`config.mk`:
```
export PLATFORM = asap7
export DESIGN_NAME = sha_sigma_pipe
export DESIGN_NICKNAME = d
export VERILOG_FILES = /design/src/rtl/sha_sigma_pipe.sv
export SDC_FILE = /design/constraint.sdc
export NUM_CORES = 1
export LEC_CHECK = 0
export BUFFER_PORTS_ARGS = -buffer_cell BUFx2_ASAP7_75t_R
export CORE_ASPECT_RATIO = 1.75
export CORE_UTILIZATION = 53
export CORNER = WC
export CTS_CLUSTER_SIZE = 28
export DETAILED_ROUTE_END_ITERATION = 12
export GPL_ROUTABILITY_DRIVEN = 0
export PLACE_DENSITY = 0.88
export SYNTH_ARGS = -nofsm -noshare
export SYNTH_HDL_FRONTEND = slang
export SYNTH_SLANG_ARGS = --single-unit
```
`constraint.sdc`:
```
# times in ps, capacitances in fF
create_clock -name clk -period 370 [get_ports clk]
set_input_delay 37 -clock clk [delete_from_list [all_inputs] [get_ports clk]]
set_output_delay 37 -clock clk [all_outputs]
set_load 0.5 [all_outputs]
```
`src/rtl/sha_sigma_pipe.sv`:
```
`default_nettype none
// ============================================================================
//  Module   : sha_sigma_pipe
//  Purpose  : Two-stage pipelined SHA-2 sigma engine. Each lane independently
//             computes one of Sigma0 / Sigma1 / sigma0 / sigma1 on a W-bit
//             word (W=32 -> SHA-256 constants, W=64 -> SHA-512 constants).
//             Stage 1 registers the three selected rotate/shift terms;
//             stage 2 registers their XOR. Valid/ready flow control on both
//             sides; capacity of two transfers in flight.
//  Options  : SHA_SIGMA_STATS_EN adds the stat_count port, a saturating
//             16-bit count of output handshakes.
//  Revision : 1.0 - initial release
// ============================================================================
module sha_sigma_pipe #(
    parameter int W     = 32,
    parameter int LANES = 1
) (
    input  logic                 clk,
    input  logic                 rst,
    input  logic                 in_valid,
    output logic                 in_ready,
    input  logic [2*LANES-1:0]   in_mode,
    input  logic [W*LANES-1:0]   in_data,
    output logic                 out_valid,
    input  logic                 out_ready,
    output logic [W*LANES-1:0]   out_data
`ifdef SHA_SIGMA_STATS_EN
    ,
    output logic [15:0]          stat_count
`endif
);

    // Rotate/shift amounts, chosen once at elaboration from the word width.
    localparam int BIG_S0_A = (W == 64) ? 28 : 2;
    localparam int BIG_S0_B = (W == 64) ? 34 : 13;
    localparam int BIG_S0_C = (W == 64) ? 39 : 22;
    localparam int BIG_S1_A = (W == 64) ? 14 : 6;
    localparam int BIG_S1_B = (W == 64) ? 18 : 11;
    localparam int BIG_S1_C = (W == 64) ? 41 : 25;
    localparam int SML_S0_A = (W == 64) ? 1  : 7;
    localparam int SML_S0_B = (W == 64) ? 8  : 18;
    localparam int SML_S0_C = (W == 64) ? 7  : 3;   // logical shift
    localparam int SML_S1_A = (W == 64) ? 19 : 17;
    localparam int SML_S1_B = (W == 64) ? 61 : 19;
    localparam int SML_S1_C = (W == 64) ? 6  : 10;  // logical shift

    localparam int TW = 3 * W;  // bits of stage-1 storage per lane

    localparam logic [1:0] MODE_BIG_S0 = 2'b00;
    localparam logic [1:0] MODE_BIG_S1 = 2'b01;
    localparam logic [1:0] MODE_SML_S0 = 2'b10;
    localparam logic [1:0] MODE_SML_S1 = 2'b11;

    // Only the two SHA-2 word sizes and 1..8 lanes are meaningful.
    if (!(W == 32 || W == 64)) begin : g_bad_width
        $error("sha_sigma_pipe: W must be 32 or 64");
    end
    if (LANES < 1 || LANES > 8) begin : g_bad_lanes
        $error("sha_sigma_pipe: LANES must be in 1..8");
    end

    function automatic logic [W-1:0] rotr(input logic [W-1:0] x, input int n);
        rotr = (x >> n) | (x << (W - n));
    endfunction

    // Pipeline state
    logic                 s1_valid_q, s1_valid_d;
    logic [TW*LANES-1:0]  s1_terms_q, s1_terms_d;
    logic                 s2_valid_q, s2_valid_d;
    logic [W*LANES-1:0]   out_data_q, out_data_d;

    // Per-lane combinational results
    logic [TW*LANES-1:0]  w_terms;
    logic [W*LANES-1:0]   w_xor;

    logic w_s2_adv;
    logic w_in_acc;
    logic w_out_acc;

    for (genvar i = 0; i < LANES; i++) begin : g_lane
        logic [W-1:0] w_x;
        logic [W-1:0] w_t0;
        logic [W-1:0] w_t1;
        logic [W-1:0] w_t2;

        assign w_x = in_data[W*i +: W];

        // Pick this lane's three terms from its own mode field.
        always_comb begin
            w_t0 = rotr(w_x, BIG_S0_A);
            w_t1 = rotr(w_x, BIG_S0_B);
            w_t2 = rotr(w_x, BIG_S0_C);
            case (in_mode[2*i +: 2])
                MODE_BIG_S0: begin
                    w_t0 = rotr(w_x, BIG_S0_A);
                    w_t1 = rotr(w_x, BIG_S0_B);
                    w_t2 = rotr(w_x, BIG_S0_C);
                end
                MODE_BIG_S1: begin
                    w_t0 = rotr(w_x, BIG_S1_A);
                    w_t1 = rotr(w_x, BIG_S1_B);
                    w_t2 = rotr(w_x, BIG_S1_C);
                end
                MODE_SML_S0: begin
                    w_t0 = rotr(w_x, SML_S0_A);
                    w_t1 = rotr(w_x, SML_S0_B);
                    w_t2 = w_x >> SML_S0_C;
                end
                MODE_SML_S1: begin
                    w_t0 = rotr(w_x, SML_S1_A);
                    w_t1 = rotr(w_x, SML_S1_B);
                    w_t2 = w_x >> SML_S1_C;
                end
                default: ;
            endcase
        end

        assign w_terms[TW*i +: TW] = {w_t2, w_t1, w_t0};
        assign w_xor[W*i +: W]     = s1_terms_q[TW*i +: W]
                                   ^ s1_terms_q[TW*i + W +: W]
                                   ^ s1_terms_q[TW*i + 2*W +: W];
    end

    // Stage 2 advances when it is empty or being drained; stage 1 can take
    // a new word whenever it is empty or moving on in the same cycle.
    assign w_s2_adv  = s1_valid_q && (!s2_valid_q || out_ready);
    assign in_ready  = !s1_valid_q || w_s2_adv;
    assign w_in_acc  = in_valid && in_ready;
    assign w_out_acc = s2_valid_q && out_ready;

    // Next-state for both stages; stalled stages keep their contents.
    always_comb begin
        s1_valid_d = s1_valid_q;
        s1_terms_d = s1_terms_q;
        s2_valid_d = s2_valid_q;
        out_data_d = out_data_q;

        if (w_in_acc) begin
            s1_valid_d = 1'b1;
            s1_terms_d = w_terms;
        end else if (w_s2_adv) begin
            s1_valid_d = 1'b0;
        end

        if (w_s2_adv) begin
            s2_valid_d = 1'b1;
            out_data_d = w_xor;
        end else if (w_out_acc) begin
            s2_valid_d = 1'b0;
        end
    end

    // Pipeline registers with synchronous reset discarding in-flight words.
    always_ff @(posedge clk) begin
        if (rst) begin
            s1_valid_q <= 1'b0;
            s1_terms_q <= '0;
            s2_valid_q <= 1'b0;
            out_data_q <= '0;
        end else begin
            s1_valid_q <= s1_valid_d;
            s1_terms_q <= s1_terms_d;
            s2_valid_q <= s2_valid_d;
            out_data_q <= out_data_d;
        end
    end

    assign out_valid = s2_valid_q;
    assign out_data  = out_data_q;

`ifdef SHA_SIGMA_STATS_EN
    logic [15:0] stat_count_q;

    // Saturating count of completed output handshakes.
    always_ff @(posedge clk) begin
        if (rst) begin
            stat_count_q <= '0;
        end else if (w_out_acc && (stat_count_q != 16'hFFFF)) begin
            stat_count_q <= stat_count_q + 16'd1;
        end
    end

    assign stat_count = stat_count_q;
`endif

endmodule
`default_nettype wire

```
**Yosys cells after proc, flatten, opt, wreduce, memory -nomap -nowiden**

Index checks and enable logic that the tools add are counted.

- Reduce and logical (&&, ||, !) cells: 10
- Bitwise logic cells: 12
- Eq/ne operators: 3
- Multiplexer cells: 7

Operators with widths:

| cell | number |
|---|---|
| $pmux 32 s4 | 3 |
| $xor 32x32->32 | 2 |
| $or 10x32->32 | 1 |
| $or 13x32->32 | 1 |
| $or 14x32->32 | 1 |
| $or 15x32->32 | 1 |
| $or 19x32->32 | 1 |
| $or 21x32->32 | 1 |
| $or 25x32->32 | 1 |
| $or 26x32->32 | 1 |
| $or 30x32->32 | 1 |
| $or 7x32->32 | 1 |
| $eq 2x2->1 const B | 2 |
| $mux 1 | 4 |
| $reduce_bool 2->1 | 2 |
| $logic_and 1x1->1 | 3 |
| $eq 2x1->1 const B | 1 |
| $logic_not 1->1 | 2 |
| $logic_not 2->1 | 1 |
| $logic_or 1x1->1 | 2 |

- Flip-flop bits (word level): 130
- Input bits: 38

**Logic depth before layout (Yosys ltp)**

Gate-level depths: netlist of run 1.

- Depth after elaboration: 6
- Depth in mapped cells: 8
- Mapped depth without buffers: 4

**Worst setup path after synthesis of run 1**

Ideal clock, no wire load.

- Path kind: flip-flop to flip-flop
- Start: register s1_valid_q
- End: register s1_terms_q[92]
- Library setup time: 27.6 ps
- Buffers on the path: 3
- Arrival time: 338.1 ps
- Setup slack: 4.3 ps
- Cell stages (with the launch flop): 8
- Path through: DFFHQNx1 -> OR3x1 -> BUFx6f -> NAND2x2 -> BUFx3 -> AO221x1 -> OA211x2 -> BUFx2

- Word-level cells in the longest chain between the ends: 3
- Elaborated cells between the ends (all ways): 4
- Classes of those cells: reduce/logical: 4

RTL lines:

| item | RTL line | text |
|---|---|---|
| start: declaration | 67 | `logic s1_valid_q, s1_valid_d;` |
| start signal: assignment | 161 | `s1_valid_q <= s1_valid_d;` |
| $logic_not 1->1 / $logic_and 1x1->1 (equally long branches) | 127, 126 |  |
| $logic_or 1x1->1 * | 127 | `assign in_ready = !s1_valid_q \|\| w_s2_adv;` |
| net in_ready | 21 | `output logic in_ready,` |
| $logic_and 1x1->1 * | 128 | `assign w_in_acc = in_valid && in_ready;` |
| end signal: assignment | 162 | `s1_terms_q <= s1_terms_d;` |
| end: declaration | 68 | `logic [TW*LANES-1:0] s1_terms_q, s1_terms_d;` |

The timed path passes the listed nets; every way through them passes the cells marked *.
A chain may end at the register's enable or synchronous reset.

**Worst setup path after layout of run 1**

- Start: register s2_valid_q (netlist: out_valid)
- End: register s1_terms_q[3]

- Word-level cells in the longest chain between the ends: 5

RTL lines:

| item | RTL line | text |
|---|---|---|
| start: declaration | 69 | `logic s2_valid_q, s2_valid_d;` |
| start signal: assignment | 163 | `s2_valid_q <= s2_valid_d;` |
| $logic_not 1->1 | 126 | `assign w_s2_adv = s1_valid_q && (!s2_valid_q \|\| out_ready);` |
| $logic_or 1x1->1 | 126 |  |
| $logic_and 1x1->1 | 126 |  |
| $logic_or 1x1->1 | 127 |  |
| $logic_and 1x1->1 | 128 |  |

Every way passes these cells.

==> results_dict.tcl, run 1 <==
set metrics [dict create \
    worstSetupStartpointType "register" \
    yosys_warnings 1 \
    drt-m2-wl_um 914 \
    wl_per_cell_um 2.73 \
    rr_worst_depth 6 \
    critical_path.max_stage_delay_ps 85 \
    root_buffer "BUFx4" \
    violations "negative setup slack" \
    clock_latency_ps 128 \
    path_class "reg2reg" \
    routed_wl_um 3090 \
    viasPerCell 7.96 \
    cp.depth 6 \
    period_minus_slack_ps 389 \
    fin_crit_sh_pct 105 \
    grt_usage_pct 12.4 \
    first_iter_violations 369 \
    power.total_mw 1.05 \
    io_pins 72 \
    dieArea_um2 297 \
    hold_class "in2reg" \
    switching_power_uw 279 \
    die_w_um 13.5 \
    r2r_start "out_valid" \
    die_y_um 22.1 \
    ff_latch_area_um2 37.9 \
    ys_ff_latch 130 \
    cp_cell_sequence "OR3x1 -> NAND2x2 -> BUFx6f -> BUFx12f -> NAND2x2 -> OA211x2" \
    vias 9000 \
    finalWorstSetupSlack_ps -18.8 \
    multi_input_area_um2 67.5 \
    grt_pass1_wl_um 4480 \
    ant_nets 0 \
    htreeDepth 4 \
    vdd_drop_max_mv 2.73 \
    drt-pass1-iter-count 4 \
    worstPathRequired_ps 488 \
    numPortBuffers 71 \
    start_util_pct 53.6 \
    maxCapViolCount 0 \
    crit_fanout 8 \
    synthTopCellsByArea "DFFHQNx1 31%, OA211x2 11%, NAND2x1 7.2%" \
    final_area_um2 136 \
    max_freq_ghz 2.57 \
    synth.avg_cell_area_um2 0.130 \
    syn_inst 936 \
    wl_m3_um 1620 \
    seqPwrFrac_pct 36.5 \
    cp.arrival_ps 506 \
    placed_cell_area_um2 124 \
    coreArea_um2 228 \
    setup_viol 36 \
    status "finished with violations" \
    synth_nets 974 \
    path_clk_slew_ps 23 \
    cts.sinks 130 \
    crit_start "out_valid" \
    grt_pass1_vias 8120 \
    nets 1007 \
    clkPwrFrac_pct 40.3 \
    synth.distinct_cells 30 \
    num_antenna_cells 0 \
    cts_inserted_buffers 17 \
    grt_setup_unrepaired "true" \
    syn_to_final_growth_pct 11.5 \
    r2r_slack_ps -19 \
    wl_m4_um 335 \
    synthesis.area_um2 122 \
    grt_max_degree 46 \
    p_leak_nw 1540 \
    setup-tns-final_ps -329 \
    p_comb_share_pct 23.2 \
    row_count 74 \
    slew_headroom_pct 55.5 \
    skew_ps 8.12 \
    cp_top_family "simple AND/OR/NAND/NOR gates" \
    crit_top_cell "NAND2x2" \
    r2r_end "s1_terms_q[3]" \
    path_buf_inv 2 \
    final-hold-violation-count 0 \
    cts_tree "built" \
    power_density_mw_per_mm2 7710 \
    dpl.hpwl_um 2240 \
    overflow 0 \
    worst_path_max_delay_cell "DFFHQNx1" \
    internal_power_uw 768 \
    drcViolationCount 0 \
    max_slew.worst_pin.slew_ps 143 \
    synth_top_area_cell "DFFHQNx1" \
    synth_seq_area_share_pct 31.1 \
    crit_end "s1_terms_q[3]" \
    synth_top_area_share_pct 31.1 \
    slew_viol_final 0 \
    fill_cells 1075 \
    crit_path_end_kind "register" \
    drive_above_1_share_pct 50.9 \
    cts_buffer_depth 2 \
    switching_share_pct 26.6 \
]
==> cell usage after synthesis <==
library cell	number
AO21x1	60
OAI21x1	9
NAND2x1	101
OA211x2	119
INVx2	2
INVx1	68
NAND2x2	2
OR2x2	9
BUFx3	36
OR4x1	1
OA21x2	36
BUFx2	117
AOI221x1	21
DFFHQNx1	130
AO222x2	14
AOI211x1	18
BUFx4f	5
XNOR2x2	32
BUFx6f	10
NOR2x1	6
OR3x1	12
AO221x1	24
AOI22x1	9
BUFx12f	2
AND2x4	7
AO22x1	2
XOR2x2	32
AND3x1	11
AND2x2	22
AOI21x1	19
==> layout make-up <==
type | count | share of cell area (%)
multi-input combinational | 568 | 49.6
tap | 148 | 3.17
sequential | 130 | 27.9
clock buffer | 24 | 4.25
timing repair buffer | 182 | 12.0
clock inverter | 8 | 0.750
inverter | 70 | 2.30
==> per-stage QoR <==
stage | setup WS, ps | utilization (%) | hold slack (ps) | std cells
2_1_floorplan | 4.35 | - | 44.5 | 936
4_1_cts | -10.3 | 58.6 | 0.871 | 1114
6_report | -18.8 | 59.8 | 3.74 | 1130
3_5_place_dp | 4.29 | 54.3 | 86.2 | 1042
3_3_place_gp | 10.2 | 54.3 | 84.7 | 1042
5_1_grt | -24.4 | 59.8 | 0.408 | 1130
==> registers in the layout, indices dropped and copies added, names as in the netlist <==
name and cells:
out_data 32, s1_terms_q 96, s1_valid_q 1, out_valid 1
==> what timing repair did <==
| action | 4_1_cts | 5_1_grt |
|---|---|---|
| setup buffers | 3 | 11 |
| gates resized for setup | 4 | 23 |
| cloned | 0 | 6 |
| pin swaps | 2 | 8 |
| hold buffers | 37 | 0 |
| endpoints found under the hold margin | 27 | 0 |
| endpoints found under the setup margin | 5 | 50 |
==> power by group through the flow <==
stage / Clock [mW] / Sequential (mW) / Combinational [mW]
detailed placement: 0 / 0.392 / 0.227
floorplan: 0 / 0.388 / 0.202
finish: 0.423 / 0.382 / 0.243
global route: 0.435 / 0.384 / 0.251
global placement: 0 / 0.391 / 0.224
CTS: 0.423 / 0.382 / 0.233
==> layer usage <==
layer | global-route usage (%) | share of wire, %
M6 | 0.0865 | 0.032
M5 | 6.24 | 6.9
M2 | 23.8 | 30
M7 | 0.152 | 0.13
M4 | 3.16 | 11
M3 | 26.9 | 52
==> logic make-up after synthesis <==
group / count (synthesis) / synth area share [%]
compound gates: 331 / 33.6
xor+xnor: 64 / 8.41
buf+inv: 240 / 14.2
flops: 130 / 31.1
simple gates: 171 / 12.7
==> worst min path at each step <==
| stage | start | depth (start not counted) | slack (ps) | end |
|---|---|---|---|---|
| 2_1_floorplan | in_valid | 2 | 44 | s1_valid_q |
| 4_1_cts | in_data[2] | 4 | 0.9 | s1_terms_q[17] |
| 6_report | in_data[16] | 4 | 4 | s1_terms_q[31] |
| 3_5_place_dp | out_ready | 3 | 86 | out_valid |
| 5_1_grt | in_data[2] | 4 | 0.4 | s1_terms_q[17] |
| 3_3_place_gp | in_valid | 3 | 85 | s1_valid_q |
==> placed cells by master, fill, tap and decap left out, types with 19 or more instances in the layout <==
cell and n:
XOR2x2 32, NAND2x1 94, BUFx6f 22, AO21x1 59, DFFHQNx1 130, AO221x1 24, BUFx2 135, INVx1 67
OA211x2 119, AND2x2 22, OA21x2 36, AOI21x1 19, XNOR2x2 32, AOI221x1 21
==> worst min-delay path, cell delays in order <==
cell and delay, ps:
BUFx2 37, AOI22x1 23, BUFx2 31, AOI221x1 19
No activity file was read; power rests on OpenSTA's default activity.
==> run 2: changes to the inputs <==
Settings changed: CORE_ASPECT_RATIO 1.75 to 0.6.
==> run 2 against run 1 <==
The run still ends with negative setup slack unresolved. Sequential power barely moved. Hold slack improved by 0.57 ps. Highest routed layer is now M6. Routed wire length rose by 0.45%. Cell area fell by 4.2%. Utilization fell by 2.3 points. Via count rose by 2.2%. Critical path type is now reg2out. Final cell count fell by 7.1%. First-iteration DRC count rose by 8.9%. Clock skew rose by 0.96 ps.
==> results_dict.tcl, run 2 (same netlist as run 1, synthesis figures left out) <==
set metrics [dict create \
    status "finished with violations" \
    violations "negative setup slack" \
    crit_path_end_kind "primary output" \
    path_class "reg2out" \
    cp.arrival_ps 341 \
    first_iter_violations 402 \
    coreArea_um2 227 \
    routed_wl_um 3100 \
    row_count 43 \
    grt_pass1_wl_um 4500 \
    slew_viol_final 0 \
    final_common_cell "DFFHQNx1" \
    die_w_um 21.6 \
    dpl.hpwl_um 2260 \
    numPortBuffers 71 \
    mostFrequentLayoutCells "130 x DFFHQNx1, 128 x BUFx2, 119 x OA211x2" \
    final-hold-violation-count 0 \
    period_minus_slack_ps 378 \
    viasPerCell 8.76 \
    setup-tns-final_ps -36.0 \
    wl_per_cell_um 2.95 \
    dieArea_um2 297 \
    nets 989 \
    p_leak_nw 1460 \
    crit_fanout 4 \
    max_slew.worst_pin.slew_ps 166 \
    ant_nets 0 \
    drt-pass1-iter-count 4 \
    worstSetupStartpointType "register" \
    hold_class "in2reg" \
    cts.sinks 130 \
    fill_cells 1033 \
    path_clk_slew_ps 25 \
    max_freq_ghz 2.65 \
    cts_buffer_depth 2 \
    start_util_pct 53.8 \
    ff_latch_area_um2 37.9 \
    vias 9199 \
    io_pins 72 \
    grt_max_degree 53 \
    largest_reg_flops 96 \
    cts_inserted_buffers 17 \
    multi_input_area_um2 67.0 \
    overflow 0 \
    drive_above_1_share_pct 49.4 \
    skew_ps 9.08 \
    finalWorstSetupSlack_ps -7.88 \
    fin_crit_sh_pct 102 \
    num_antenna_cells 0 \
    power_density_mw_per_mm2 7370 \
    syn_to_final_growth_pct 6.81 \
    maxCapViolCount 0 \
    setup_viol 10 \
    grt_usage_pct 12.3 \
    cts_tree "built" \
    htreeDepth 4 \
    top_register "s1_terms_q" \
    grt_pass1_vias 7765 \
    grt_setup_unrepaired "true" \
    worstPathRequired_ps 333 \
    root_buffer "BUFx4" \
    vdd_drop_max_mv 4.08 \
    clock_latency_ps 128 \
    die_y_um 13.8 \
    drcViolationCount 0 \
    slew_headroom_pct 48.2 \
    final_util_pct 57.4 \
]
[run 2: cell types whose count changed in the layout (fill, tap and decap cells not counted), sizes merged]
cell / change
AND2: -1
BUF: -21
CKINVDC: +1
INV: +3
[run 2: stage by stage]
step | std cells | total power [mW] | hold slack [ps] | setup WS [ps] | instance area, um2
after CTS | 1049 | 0.956 | 0.305 | -7.73 | 130
final | 1050 | 0.961 | 4.31 | -7.88 | 130
after detailed placement | 982 | 0.618 | 84.5 | 0.119 | 121
after floorplan | 936 | 0.590 | 44.5 | 4.35 | 122
after global routing | 1050 | 0.981 | 0.459 | -19.7 | 130
after global placement | 982 | 0.615 | 83.2 | 3.98 | 121
[run 2: timing repair]
item,in CTS,in global routing
endpoints found under the setup margin,8,39
hold buffers,33,0
hold endpoints to repair,26,0
pin swaps,2,2
cloned,0,1
resized for setup,10,7
setup buffers,2,0
[run 2: layer usage]
layer | routed length (um) | track usage (%)
M7 | 0 | 0
M2 | 1100 | 31.0
M6 | 12 | 0
M4 | 663 | 8.28
M3 | 1260 | 20.2
M5 | 60 | 1.86
[run 2: path summary, 6_finish.rpt]
kind	startpoint	end	slack, ps	cells after the start
hold / removal	in_data[22]	s1_terms_q[16]	4	4
setup reg to reg	s1_valid_q	s1_terms_q[77]	-7	5
setup / recovery	s1_valid_q	in_ready	-8	3
hold reg to reg	s1_terms_q[37]	s1_terms_q[37]	89	1
[run 2: report_power, final]
group / switching [mW] / total, mW / internal, mW
Clock: 0.151 / 0.341 / 0.190
Sequential: 0.0204 / 0.381 / 0.360
Combinational: 0.108 / 0.239 / 0.129
Total: 0.280 / 0.961 / 0.680
[run 2: area by class of cell]
type,count,area share (%)
Clock buffer,20,3.03
Tap cell,86,1.92
Sequential cell,130,29.1
Clock inverter,12,1.22
Timing Repair Buffer,165,10.9
Inverter,70,2.40
Multi-Input combinational cell,567,51.4
[run 2: critical path, stage by stage, from the launching register on]
cell      delay, ps
DFFHQNx1         80
OR3x2            70
BUFx3            37
BUFx6f           24
